--- config.mk ---
export PLATFORM = ihp-sg13g2
export DESIGN_NAME = util_io_recv
export DESIGN_NICKNAME = d
export VERILOG_FILES = /design/src/rtl/util_io_pkg.sv /design/src/rtl/util_io_debounce.sv /design/src/rtl/util_io_recv.sv
export SDC_FILE = /design/constraint.sdc
export NUM_CORES = 1
export LEC_CHECK = 0
export BUFFER_PORTS_ARGS = -buffer_cell sg13g2_buf_2
export CAP_MARGIN = 20
export CORE_AREA = 22 22 85 88
export CTS_CLUSTER_DIAMETER = 200
export DETAILED_ROUTE_END_ITERATION = 8
export DIE_AREA = 0 0 107 110
export GPL_ROUTABILITY_DRIVEN = 0
export GPL_TIMING_DRIVEN = 0
export PLACE_DENSITY = 0.37
export SYNTH_ARGS = -nofsm -noshare
export SYNTH_HDL_FRONTEND = slang
export SYNTH_SLANG_ARGS = --single-unit
--- constraint.sdc ---
create_clock -name clk -period 0.93 [get_ports clk]
set_clock_uncertainty 0.15 [all_clocks]
set_input_delay 0.1395 -clock clk [delete_from_list [all_inputs] [get_ports clk]]
set_output_delay 0.1395 -clock clk [all_outputs]
set_load 0.01 [all_outputs]
--- src/rtl/util_io_pkg.sv ---
// Shared constants and helpers for the GPIO receive path.
package util_io_pkg;

    // Legal synchronizer depth range.
    localparam int unsigned SYNC_STAGES_MIN = 2;
    localparam int unsigned SYNC_STAGES_MAX = 4;

    // irq_edge encoding.
    localparam logic EDGE_FALL = 1'b0;
    localparam logic EDGE_RISE = 1'b1;

    // Ceiling log2; clog2(0) and clog2(1) return 0.
    function automatic int unsigned clog2(input int unsigned value);
        int unsigned v;
        int unsigned r;
        r = 0;
        if (value > 1) begin
            v = value - 1;
            while (v > 0) begin
                r = r + 1;
                v = v >> 1;
            end
        end
        return r;
    endfunction

endpackage

--- src/rtl/util_io_debounce.sv ---
// Single-bit pad synchronizer followed by a debounce counter.
// stable_next_o exposes the next stable value so the parent can register
// edge pulses in the same cycle the stable value changes.
module util_io_debounce
    import util_io_pkg::*;
#(
    parameter int unsigned SYNC_STAGES     = 2,
    parameter int unsigned DEBOUNCE_CYCLES = 16
) (
    input  logic clk,
    input  logic rst,
    input  logic pad_i,
    input  logic bypass_i,
    output logic stable_o,
    output logic stable_next_o
);

    localparam int unsigned CNT_W = clog2(DEBOUNCE_CYCLES + 1);
    localparam logic [CNT_W-1:0] CNT_LAST = CNT_W'(DEBOUNCE_CYCLES - 1);

    logic [SYNC_STAGES-1:0] sync_q, sync_d;
    logic                   sync;
    logic                   stable_q, stable_d;
    logic [CNT_W-1:0]       cnt_q, cnt_d;

    // Pure shift chain: nothing but wires between synchronizer stages.
    always_comb begin
        sync_d = {sync_q[SYNC_STAGES-2:0], pad_i};
        sync   = sync_q[SYNC_STAGES-1];
    end

    // Accept a new level only after DEBOUNCE_CYCLES consecutive differing samples.
    always_comb begin
        stable_d = stable_q;
        cnt_d    = '0;
        if (bypass_i) begin
            stable_d = sync;
        end else if (sync != stable_q) begin
            if (cnt_q == CNT_LAST) begin
                stable_d = sync;
            end else begin
                cnt_d = cnt_q + CNT_W'(1);
            end
        end
    end

    // Synchronizer, stable level and counter registers.
    always_ff @(posedge clk) begin
        if (rst) begin
            sync_q   <= '0;
            stable_q <= 1'b0;
            cnt_q    <= '0;
        end else begin
            sync_q   <= sync_d;
            stable_q <= stable_d;
            cnt_q    <= cnt_d;
        end
    end

    assign stable_o      = stable_q;
    assign stable_next_o = stable_d;

endmodule

--- src/rtl/util_io_recv.sv ---
// GPIO receive conditioner: per-bit sync + debounce, edge pulses, sticky
// maskable edge flags and a registered interrupt.
// Optional macro UTIL_IO_RECV_BYPASS_EN adds a per-bit debounce_bypass input.
module util_io_recv
    import util_io_pkg::*;
#(
    parameter int unsigned PORT_WIDTH      = 1,
    parameter int unsigned SYNC_STAGES     = 2,
    parameter int unsigned DEBOUNCE_CYCLES = 16
) (
    input  logic                  clk,
    input  logic                  rst,
    input  logic [PORT_WIDTH-1:0] gpio_i,
`ifdef UTIL_IO_RECV_BYPASS_EN
    input  logic [PORT_WIDTH-1:0] debounce_bypass,
`endif
    output logic [PORT_WIDTH-1:0] s_gpio_i,
    output logic [PORT_WIDTH-1:0] rise_o,
    output logic [PORT_WIDTH-1:0] fall_o,
    input  logic [PORT_WIDTH-1:0] irq_en,
    input  logic [PORT_WIDTH-1:0] irq_edge,
    input  logic [PORT_WIDTH-1:0] irq_clr,
    output logic [PORT_WIDTH-1:0] irq_flag,
    output logic                  irq_o
);

    if (SYNC_STAGES < SYNC_STAGES_MIN || SYNC_STAGES > SYNC_STAGES_MAX) begin : g_bad_sync
        $error("util_io_recv: SYNC_STAGES out of range");
    end
    if (DEBOUNCE_CYCLES < 1) begin : g_bad_deb
        $error("util_io_recv: DEBOUNCE_CYCLES must be at least 1");
    end
    if (PORT_WIDTH < 1) begin : g_bad_width
        $error("util_io_recv: PORT_WIDTH must be at least 1");
    end

    logic [PORT_WIDTH-1:0] bypass;
    logic [PORT_WIDTH-1:0] stable, stable_next;
    logic [PORT_WIDTH-1:0] rise_q, rise_d, fall_q, fall_d;
    logic [PORT_WIDTH-1:0] flag_q, flag_d, flag_set;
    logic                  irq_q, irq_d;

`ifdef UTIL_IO_RECV_BYPASS_EN
    assign bypass = debounce_bypass;
`else
    assign bypass = '0;
`endif

    for (genvar b = 0; b < PORT_WIDTH; b++) begin : g_bit
        util_io_debounce #(
            .SYNC_STAGES     (SYNC_STAGES),
            .DEBOUNCE_CYCLES (DEBOUNCE_CYCLES)
        ) u_debounce (
            .clk           (clk),
            .rst           (rst),
            .pad_i         (gpio_i[b]),
            .bypass_i      (bypass[b]),
            .stable_o      (stable[b]),
            .stable_next_o (stable_next[b])
        );
    end

    // Edge detect on the next stable value; set beats clear on the sticky flags.
    always_comb begin
        rise_d   = stable_next & ~stable;
        fall_d   = ~stable_next & stable;
        flag_set = '0;
        for (int b = 0; b < PORT_WIDTH; b++) begin
            flag_set[b] = (irq_edge[b] == EDGE_RISE) ? rise_d[b] : fall_d[b];
        end
        flag_d = (flag_q & ~irq_clr) | flag_set;
        irq_d  = |(flag_q & irq_en);
    end

    // Edge, flag and interrupt registers.
    always_ff @(posedge clk) begin
        if (rst) begin
            rise_q <= '0;
            fall_q <= '0;
            flag_q <= '0;
            irq_q  <= 1'b0;
        end else begin
            rise_q <= rise_d;
            fall_q <= fall_d;
            flag_q <= flag_d;
            irq_q  <= irq_d;
        end
    end

    assign s_gpio_i = stable;
    assign rise_o   = rise_q;
    assign fall_o   = fall_q;
    assign irq_flag = flag_q;
    assign irq_o    = irq_q;

endmodule

# Word-level counts from Yosys, hierarchy flattened

Cells that the tools add are included.

Memories: 0
Bits in registers: 12
Output and inout port bits: 5
Word-level logic and storage cells: 23
Input bits: 6
Bits in writable memories: 0
Bits in latches: 0
Bits in read-only memories: 0

Muxes and demuxes: 3
Add/subtract/negate cells: 1
Reduce and logical (&&, ||, !) cells: 1
Div/mod/pow operators: 0
Shift operators: 0
Bitwise logic cells: 9
Magnitude comparators: 0
Equal/unequal tests: 2
Multiply operators: 0

Operators by type and width:

| kind                  | count |
|---|---|
| $add A5 B1 Y5 const B | 1 |
| $eq A5 B4 Y1 const B  | 1 |
| $and A1 B1 Y1         | 4 |
| $not A1 Y1            | 4 |
| $mux W1               | 3 |
| $reduce_or A3 Y1      | 1 |
| $ne A1 B1 Y1          | 1 |
| $or A1 B1 Y1          | 1 |

# Longest topological paths before layout

Gate-level depths: netlist of the first run.

Depth in word-level cells: 7
Mapped depth: 3
Mapped depth without buffers: 3

# Modules after synthesis

From an unflattened synthesis of the first run, not the netlist that was laid out.

Cell total of the unflattened synthesis: 48
Area total of the unflattened synthesis: 934.3 sq um

By module, submodules not included:

| module           | cells each | area each (sq um) | instances | sequential area each (sq um) |
|---|---|---|---|---|
| util_io_debounce | 31         | 635.0             | 1         | 391.9 |
| util_io_recv     | 17         | 299.3             | 1         | 196.0 |

# Worst setup path before layout of the first run

OpenSTA, ideal clock, no wires.

Path kind: reg2reg
From: reg g_bit[0].u_debounce.cnt_q[0]
To: reg flag_q, in the netlist irq_flag
Arrival time: 617 ps
Period minus slack after synthesis: 894 ps
Stages on the path, launching flop included: 4
Setup time: 127 ps
Path buffers: 0
Slack: 36 ps
Data required time: 653 ps
Cell sequence: dfrbpq_1 nand4_1 or3_1 o21ai_1

Longest elaborated chain between the ends: 7
Elaborated cells on any way between the ends: 8
Classes of those cells: 1 x eq/ne; 3 x mux; 4 x bitwise

Ends and longest elaborated chain:

| element                  | RTL line               | text |
|---|---|---|
| start: declaration       | util_io_debounce.sv:24 | `logic [CNT_W-1:0] cnt_q, cnt_d;` |
| start signal: assignment | util_io_debounce.sv:56 | `cnt_q <= cnt_d;` |
| $eq A5 B4 Y1 *           | util_io_debounce.sv:39 | `if (cnt_q == CNT_LAST) begin` |
| $mux W1 *                | util_io_debounce.sv:39 |  |
| $mux W1 *                | util_io_debounce.sv:38 | `end else if (sync != stable_q) begin` |
| $not A1 Y1               | util_io_recv.sv:66     | `fall_d = ~stable_next & stable;` |
| $and A1 B1 Y1            | util_io_recv.sv:66     |  |
| $mux W1 *                | util_io_recv.sv:69     | `flag_set[b] = (irq_edge[b] == EDGE_RISE) ? rise_d[b] : fall_d[b];` |
| $or A1 B1 Y1 *           | util_io_recv.sv:71     | `flag_d = (flag_q & ~irq_clr) \| flag_set;` |
| end signal: assignment   | util_io_recv.sv:85     | `flag_q <= flag_d;` |
| end: declaration         | util_io_recv.sv:40     | `logic [PORT_WIDTH-1:0] flag_q, flag_d, flag_set;` |

Mark *: on every way between the ends. The rest lies on a longest branch, timed or not.
A chain may end at the register's enable or synchronous reset.

# Worst setup path after layout of the first run

From: reg g_bit[0].u_debounce.cnt_q[1]
To: reg flag_q, in the netlist irq_flag

Same word-level chain as after synthesis.

==> results of run 1 <==
[synth_stat cells]
master    count  area, um2
nand2_1       2       14.5
nand3_1       1       9.07
xor2_1        2       29.0
nand2b_1      3       27.2
or3_1         1       12.7
nor2b_1       5       45.4
dfrbpq_1     12        588
xnor2_1       1       14.5
and2_1        1       9.07
nor2_1        8       58.1
nand4_1       1       10.9
a21o_1        1       12.7
mux2_1        2       36.3
tiehi         1       7.26
o21ai_1       1       9.07
[critical path: stages (launching register included)]
cell,delay [ps]
dfrbpq_2,200
nand4_1,160
or3_1,190
o21ai_1,80
[cell families (layout without fill, tap and decap cells)]
group / after synthesis / after routing
buffers and inverters: 0 / 21
xor gates and xnor gates: 3 / 3
other: 1 / 12
AOI/OAI and AO/OA: 2 / 2
and+or+nand+nor: 22 / 22
muxes: 2 / 2
DFF: 12 / 12
[metrics by stage]
step | hold slack (ps) | std cells | power, W | worst slack (ps)
after floorplan | 42.3 | 53 | 0.000724 | 36.1
after global placement | 99.1 | 63 | 0.000735 | -55.4
after detailed placement | 97.8 | 63 | 0.000735 | -46.7
after CTS | 10.4 | 73 | 0.000902 | -13.4
after global routing | 53.3 | 74 | 0.000930 | -46.5
final | 62.6 | 74 | 0.000901 | 8.45
[layer usage]
layer	GRT usage	vias up
Metal1	-	199
Metal4	0	0
Metal3	0.0344	0
Metal2	0.0368	135
Metal5	0	-
[path summary, 6_finish.rpt]
check	start	end	slack, ps	cells past startpoint
setup reg to reg	g_bit[0].u_debounce.cnt_q[1]	irq_flag	8	3
hold / removal	irq_edge	irq_flag	60	3
setup / recovery	g_bit[0].u_debounce.cnt_q[1]	irq_flag	8	3
hold reg to reg	g_bit[0].u_debounce.sync_q[0]	g_bit[0].u_debounce.sync_q[1]	120	1
[timing repair]
| action | in CTS | in global routing |
|---|---|---|
| resized for setup | 4 | 0 |
| endpoints found under the hold margin | 3 | 1 |
| endpoints found under the setup margin | 4 | 4 |
| pin swaps | 3 | 3 |
| setup buffers | 4 | 0 |
| hold buffers | 3 | 1 |
[state kept, by name, indices dropped and copies added, names as in the netlist]
name	flops
fall_o	1
g_bit.u_debounce.cnt_q	5
g_bit.u_debounce.stable_o	1
g_bit.u_debounce.sync_q	2
irq_flag	1
irq_o	1
rise_o	1
[power groups by stage]
stage | registers (W) | logic [W] | clock network (W)
6_report | 0.000698 | 0.0000340 | 0.000169
3_5_place_dp | 0.000712 | 0.0000228 | 0
3_3_place_gp | 0.000712 | 0.0000226 | 0
2_1_floorplan | 0.000712 | 0.0000126 | 0
4_1_cts | 0.000698 | 0.0000313 | 0.000173
5_1_grt | 0.000696 | 0.0000382 | 0.000196
[layout make-up]
class | count | area [um2] | area share
Clock buffer | 3 | 27.2 | 0.0230
Multi-Input combinational cell | 29 | 288 | 0.244
Sequential cell | 12 | 595 | 0.503
Tie cell | 12 | 87.1 | 0.0736
Timing Repair Buffer | 18 | 185 | 0.156
==> key figures, run 1 <==
Synthesis
  – Cell variety after synth: 15
  – Complex-gate fraction of the synthesized area: 0.0246
  – Largest family of logic cells by synthesized area: simple AND/OR/NAND/NOR gates
  – Mux share of post-synthesis cell area: 0.0411
  – XOR/XNOR Fraction of Synth Area: 0.0493
  – Mapped cell area: 884 um2
  – Seq/Total Area, Yosys: 0.665
  – Syn. warnings: 1
  – Cells after Synth: 42
  – Post-synthesis simple-gate area fraction: 0.211
  – Synthesized area per cell: 21.0 um2
  – Flops & latches, synth: 12

Routing
  – Avg WL per Cell: 17.8 um
  – Detail Route Antenna Nets: 0
  – First DRT Iteration DRCs: 26
  – DR top layer: Metal3
  – Post-DR vias/cell: 4.51
  – Metal2 wire length: 642 um
  – Metal3 wire length: 675 um
  – Final WL: 1320 um
  – Metal4 routed WL: 0 um
  – DRC viols: 0
  – DR vias: 334
  – DR pass1 iterations: 2

Timing
  – Fmax: 1090 MHz
  – Final hold violations: 0
  – Final setup viols: 0
  – Slew @ Worst Pin: 153 ps
  – Setup TNS: 0 ps
  – Unrepaired setup endpoints after global routing: true
  – Slew headroom: 0.939
  – Max-slew violation count: 0
  – Fin crit share: 0.991
  – Minimum clock period after layout: 922 ps
  – Max-fanout violation count: 0

Global routing
  – Global-route wire length before repair: 2150 um
  – Vias in the first global route: 377
  – Total track usage: 0.0178
  – Global route overflow: 0
  – Largest net degree at the start of global routing: 7
  – Initial antenna violation count: 0

Clock tree
  – Worst-Skew Late Latency: 170 ps
  – CTS buffer count: 3
  – CTS tree: built
  – Root Buffer: buf_2
  – Clock Sinks: 12
  – CTS HTree Levels: 1
  – CTS clk-pin slew, worst paths: 70 ps
  – Clk buf depth: 2

Setup path
  – Crit-path max FO: 3
  – WS Path Type: reg -> reg
  – Required @ worst endpoint: 820 ps
  – Arrival @ worst endpoint: 810 ps
  – Endpoint class of the critical path: flop
  – Startpoint types: flop

Cells and area
  – Post-Layout Inst Area: 1180 um2
  – Fillers: 277
  – Leading cell type in the layout, fill and taps excluded: buf_2
  – P&R area growth vs syn: 33.9%
  – Nets@finish: 82
  – Final core utilization: 0.293
  – Layout cell share with drive strength beyond 1: 0.230
  – Commonest cells after routing, fill and taps aside: buf_2 (13), tiehi (12), nor2_1 (8), dfrbpq_1 (8), nor2b_1 (5)
  – Diode count: 0

Outcome
  – Status: complete, no violations

Floorplanning
  – Row Count: 17
  – Die Span Y: 110 um
  – Die W: 107 um
  – Tap cells: 0
  – Core area: 4040 um2
  – Starting Density: 0.219
  – Io pins: 11
  – Die area: 11800 um2

Placement
  – Post-DP Area: 1050 um2
  – Port bufs: 10
  – Detail Placement HPWL: 951 um

Power
  – PwrDens: 762 nW/um2
  – Worst vdd ir: 3080 uV
  – Lkg Pwr: 182 nW
  – P_int: 0.000783 W
  – Seq pwr share: 0.775
  – Comb pwr share: 0.038
  – Net Sw Frac: 0.131
  – Sw power: 0.000118 W
  – Clk pwr share: 0.187

Min path
  – Hold/Removal Path Class: in -> reg

Job
  – Max-Cap Viols: 0
Note: power is estimated with default switching activity, not from simulation.
==> run 2, diff against run 1 <==
- ABC_AREA: default -> 1
- PLACE_DENSITY: 0.37 -> 0.38
- clock period: 0.93 -> 1 ns (I/O delays scaled with it)
==> run 2 against run 1 <==
- sequential cell count unchanged
- synthesized cell count rose by 19%
- worst hold slack got worse by 26 ps
- design area up 5.7%
- combinational power down 6.5%
- core utilization increased by 1.7 points
- sequential share of layout area shrank 2.8 points
- highest routed layer unchanged
==> key figures, run 2 <==
Cells and area
  – Largest regs: g_bit.u_debounce.cnt_q: 5 flops, g_bit.u_debounce.sync_q: 2 flops
  – Largest register FFs: 5
  – Commonest cells after routing, fill and taps aside: buf_2 (13), tiehi (12), inv_1 (9), dfrbpq_1 (9)
  – Fillers: 295
  – Leading cell type in the layout, fill and taps excluded: buf_2
  – Diode count: 0
  – P&R area growth vs syn: 31.2%
  – Reg area: 593 um2
  – Largest Register: g_bit.u_debounce.cnt_q
  – Area of the multi-input gates: 308 um2
  – Final Non-Filler Cells: 82
  – Layout cell share with drive strength beyond 1: 0.341
  – Nets@finish: 90

Synthesis
  – Post-synth top area cell: dfrbpq_1
  – Share of the synthesized area in the top cell type: 0.617
  – Top-count cell post-synth: dfrbpq_1
  – Flops & latches, synth: 12
  – Cells after Synth: 50
  – Syn. warnings: 1
  – Dominant synthesized flop cell: dfrbpq_1
  – Post-synth top cells: dfrbpq_1 (12), inv_1 (9), nand2_2 (4), nor2b_1 (4), nor3_2 (4)
  – Mapped cell area: 953 um2
  – Synthesized area per cell: 19.1 um2
  – Seq/Total Area, Yosys: 0.617
  – Synth top area cells: dfrbpq_1 (62%), nor3_2 (6.9%), inv_1 (5.1%)
  – Cell variety after synth: 18

Placement
  – Placed cell count: 71
  – Detail Placement HPWL: 1050 um
  – Port bufs: 10

Global routing
  – Total track usage: 0.0195
  – Largest net degree at the start of global routing: 7
  – Global route overflow: 0
  – Vias in the first global route: 430
  – Global-route wire length before repair: 2310 um
  – Initial antenna violation count: 0

Power
  – Clk pwr share: 0.190
  – Comb pwr share: 0.038
  – Worst vdd ir: 4510 uV
  – P_int: 0.000726 W
  – PwrDens: 673 nW/um2
  – Sw power: 0.000115 W
  – Net Sw Frac: 0.136
  – Lkg Pwr: 174 nW
  – Seq pwr share: 0.772

Floorplanning
  – Die area: 11800 um2
  – Die Span Y: 110 um
  – Core area: 4040 um2
  – Io pins: 11
  – Starting Density: 0.236
  – Tap cells: 0
  – Row Count: 17
  – Die W: 107 um

Timing
  – Final hold violations: 0
  – Setup TNS: 0 ps
  – Max-fanout violation count: 0
  – Slew headroom: 0.932
  – Final setup viols: 0
  – Unrepaired setup endpoints after global routing: true
  – Fmax: 1080 MHz
  – Slew @ Worst Pin: 171 ps
  – Minimum clock period after layout: 930 ps
  – Hold Slack: 36.8 ps
  – Max-slew violation count: 0
  – Fin crit share: 0.930

Setup path
  – Startpoint types: flop
  – Endpoint class of the critical path: flop
  – Arrival @ worst endpoint: 840 ps
  – Required @ worst endpoint: 910 ps
  – WS Path Type: reg -> reg
  – Crit-path max FO: 5

Clock tree
  – CTS HTree Levels: 1
  – CTS clk-pin slew, worst paths: 80 ps
  – Clk buf depth: 2
  – Root Buffer: buf_2
  – Clock Sinks: 12
  – CTS buffer count: 3
  – Worst-Skew Late Latency: 170 ps
  – CTS tree: built

Min path
  – Hold/Removal Path Class: in -> reg

Routing
  – Post-DR vias/cell: 4.33
  – Avg WL per Cell: 16.9 um
  – Final WL: 1390 um
  – DRC viols: 0
  – Detail Route Antenna Nets: 0
  – DR pass1 iterations: 2
  – First DRT Iteration DRCs: 12
  – DR vias: 355

Outcome
  – Status: complete, no violations

Job
  – Max-Cap Viols: 0
## run 2: cell types whose count changed after synthesis, moves of 2 or more
cell and delta:
xor2_1 -2, nand2_2 +4, mux2_1 -2, inv_1 +9
nand2b_1 -3, nor2_1 -6, nor3_2 +4
## run 2: repair_timing
action	in CTS	in global routing
setup buffers	0	4
hold buffers	4	0
resized for setup	0	3
endpoints found under the hold margin	4	0
endpoints found under the setup margin	0	6
## run 2: layout make-up
class	instances	share of cell area
Clock buffer	3	0.0218
Inverter	9	0.0392
Multi-Input combinational cell	28	0.247
Sequential cell	12	0.475
Tie cell	12	0.0697
Timing Repair Buffer	18	0.148
## run 2: worst max-delay path, cell delays in order, from the launching register on
cell	delay, ps
dfrbpq_2	210
nand2_2	70
nor3_2	170
nand3_1	140
a21oi_2	90
## run 2: worst paths after layout
kind	cells after the start	startpoint	slack, ps	to
worst max register to register	4	g_bit[0].u_debounce.cnt_q[1]	70	g_bit[0].u_debounce.stable_o
worst max-delay path	4	g_bit[0].u_debounce.cnt_q[1]	70	g_bit[0].u_debounce.stable_o
worst min-delay path	3	irq_edge	40	irq_flag
worst min register to register	1	g_bit[0].u_debounce.sync_q[0]	120	g_bit[0].u_debounce.sync_q[1]
## run 2: kinds of logic (layout without fill, tap and decap cells)
family | count (synthesis) | after routing | share of synthesized area
AND/OR/NAND/NOR | 26 | 26 | 0.299
buffers and inverters | 9 | 30 | 0.0514
AO/OA/AOI/OAI | 2 | 2 | 0.0248
flip-flops | 12 | 12 | 0.617
other | 1 | 12 | 0.00762
## run 2: power by group through the flow
stage                     clock, W  combinational [W]  sequential, W
after floorplan                  0          0.0000111       0.000662
after global placement           0          0.0000208       0.000662
after detailed placement         0          0.0000210       0.000662
after CTS                 0.000171          0.0000305       0.000648
after global routing      0.000188          0.0000355       0.000647
final                     0.000160          0.0000318       0.000649
## run 2: through the flow
step / util / area (um2) / total power, W / setup slack (ps)
global placement: 0.278 / 1120 / 0.000683 / 41.6
CTS: 0.301 / 1220 / 0.000849 / 31.4
floorplan: - / 1030 / 0.000673 / 129
finish: 0.309 / 1250 / 0.000841 / 70.3
global route: 0.309 / 1250 / 0.000870 / -9.72
detailed placement: 0.278 / 1120 / 0.000683 / 45.6
## run 2: metal layers
| layer | track usage | up-vias | wire length, um |
|---|---|---|---|
| Metal1 | - | 220 | - |
| Metal2 | 0.0400 | 135 | 718 |
| Metal3 | 0.0379 | 0 | 669 |
| Metal4 | 0 | 0 | 0 |
| Metal5 | 0 | - | 0 |
==> run 3, diff against run 2 <==
- CELL_PAD_IN_SITES_DETAIL_PLACEMENT: default -> 2
- CELL_PAD_IN_SITES_GLOBAL_PLACEMENT: default -> 2
- GPL_TIMING_DRIVEN: 0 -> 1
- PLACE_DENSITY: 0.38 -> 0.52
==> run 3 against run 2 <==
- count of clock-buffer cells in the layout did not move
- register-to-register slack lost 20 ps
- worst hold slack better by 5.5 ps
- core utilization down 0.090 points
- non-clock buffer count increased by 1
- routed wire length increased by 16%
- design area is 0.29% lower
==> key figures, run 3 (same netlist as run 2, synthesis figures left out) <==
Routing
  – DRC viols: 0
  – Final WL: 1610 um
  – Post-DR vias/cell: 4.47
  – Detail Route Antenna Nets: 0
  – First DRT Iteration DRCs: 28
  – DR vias: 371
  – DR pass1 iterations: 4
  – Avg WL per Cell: 19.4 um

Global routing
  – Most Crowded Layer GR: Metal2
  – Metal3 usage: 0.0328
  – Vias in the first global route: 414
  – Largest net degree at the start of global routing: 7
  – GR Util Metal2: 0.0531
  – Initial antenna violation count: 0
  – Total track usage: 0.0209
  – Global-route wire length before repair: 2500 um
  – Metal4 usage: 0
  – Global route overflow: 0

Power
  – Net Sw Frac: 0.142
  – Total power: 0.000845 W
  – Clk pwr share: 0.195
  – Sw power: 0.000120 W
  – Seq pwr share: 0.769
  – PwrDens: 678 nW/um2
  – Comb pwr share: 0.037
  – Worst vdd ir: 2620 uV
  – P_int: 0.000724 W
  – Lkg Pwr: 174 nW

Setup path
  – Endpoint class of the critical path: flop
  – Crit-path max FO: 5
  – Worst R2R Path Depth: 5
  – R2R setup slack: 50 ps
  – Worst setup path endpoint: g_bit[0].u_debounce.cnt_q[1]
  – Arrival @ worst endpoint: 870 ps
  – Reg-to-Reg Start: g_bit[0].u_debounce.cnt_q[0]
  – Required @ worst endpoint: 920 ps
  – WS Path Type: reg -> reg
  – CP startpoint: g_bit[0].u_debounce.cnt_q[0]
  – RR Endpoint: g_bit[0].u_debounce.cnt_q[1]
  – Startpoint types: flop

Cells and area
  – Commonest cells after routing, fill and taps aside: buf_2 (13), tiehi (12), dfrbpq_1 (10)
  – Largest Register: g_bit.u_debounce.cnt_q
  – Fillers: 296
  – Final Non-Filler Cells: 83
  – Final core utilization: 0.308
  – Post-Layout Inst Area: 1250 um2
  – Diode count: 0
  – Reg area: 591 um2
  – Largest regs: g_bit.u_debounce.cnt_q: 5 flops, g_bit.u_debounce.sync_q: 2 flops
  – Leading cell type in the layout, fill and taps excluded: buf_2
  – Layout cell share with drive strength beyond 1: 0.325
  – P&R area growth vs syn: 30.9%
  – Largest register FFs: 5
  – Nets@finish: 91
  – Area of the multi-input gates: 308 um2

Clock tree
  – Clock Sinks: 12
  – Root Buffer: buf_2
  – Worst-Skew Late Latency: 170 ps
  – CTS HTree Levels: 1
  – CTS clk-pin slew, worst paths: 70 ps
  – CTS buffer count: 3
  – Clk buf depth: 2
  – CTS tree: built

Floorplanning
  – Die area: 11800 um2
  – Tap cells: 0
  – Starting Density: 0.236
  – Die W: 107 um
  – Io pins: 11
  – Row Count: 17
  – Core area: 4040 um2
  – Die Span Y: 110 um

Timing
  – Max-fanout violation count: 0
  – Final worst slack: 46.8 ps
  – Minimum clock period after layout: 953 ps
  – Slew @ Worst Pin: 175 ps
  – Fin crit share: 0.953
  – Final setup viols: 0
  – Slew headroom: 0.930
  – Final hold violations: 0
  – Max-slew violation count: 0
  – Fmax: 1050 MHz
  – Unrepaired setup endpoints after global routing: true

Placement
  – Port bufs: 10
  – Post-DP Area: 1140 um2
  – Placed cell count: 73
  – Detail Placement HPWL: 1250 um
  – Setup WS pre-CTS: 37.2 ps

Outcome
  – Status: complete, no violations

Min path
  – Hold/Removal Path Class: in -> reg

Job
  – Max-Cap Viols: 0
run 3: stage by stage:
stage / TNS, ps / hold WS [ps]
global route: -22.3 / 39.1
floorplan: 0 / 49.9
CTS: 0 / 31.2
global placement: 0 / 98.1
finish: 0 / 42.2
detailed placement: 0 / 103
run 3: power groups by stage:
stage          sequential, W  clock (W)  combinational [W]
2_1_floorplan       0.000662          0          0.0000111
3_3_place_gp        0.000662          0          0.0000221
3_5_place_dp        0.000663          0          0.0000225
4_1_cts             0.000647   0.000174          0.0000297
5_1_grt             0.000646   0.000192          0.0000345
6_report            0.000649   0.000164          0.0000311
run 3: layer usage:
metal / vias to the layer above / wire (um)
Metal3: 2 / 690
Metal4: 0 / 10
Metal1: 221 / -
Metal2: 148 / 913
Metal5: - / 0
run 3: cell type report:
| cell class | count | area share |
|---|---|---|
| Multi-Input combinational cell | 28 | 0.247 |
| Sequential cell | 12 | 0.475 |
| Inverter | 9 | 0.0393 |
| Clock buffer | 3 | 0.0218 |
| Timing Repair Buffer | 19 | 0.147 |
| Tie cell | 12 | 0.0699 |
run 3: what timing repair did:
action,4_1_cts,5_1_grt
hold endpoints to repair,3,0
setup endpoints to repair,0,6
setup buffers,0,4
hold buffers,3,0
gates resized for setup,0,2
run 3: how the worst min path moves through the flow:
| stage | end | startpoint | slack (ps) | cells after the start |
|---|---|---|---|---|
| final | irq_flag | irq_edge | 40 | 3 |
| after floorplan | g_bit[0].u_debounce.stable_o | rst | 50 | 1 |
| after global routing | rise_o | rst | 40 | 3 |
| after detailed placement | g_bit[0].u_debounce.sync_q[1] | g_bit[0].u_debounce.sync_q[0] | 100 | 1 |
| after global placement | g_bit[0].u_debounce.sync_q[1] | g_bit[0].u_debounce.sync_q[0] | 100 | 1 |
| after CTS | irq_flag | irq_edge | 30 | 3 |
run 3: worst max-delay path, cell delays in order, from the launching register on:
cell and delay, ps:
dfrbpq_2 220, nand2_2 70, nor3_2 170, nand2_2 140
nand2_2 70, nor3_2 30
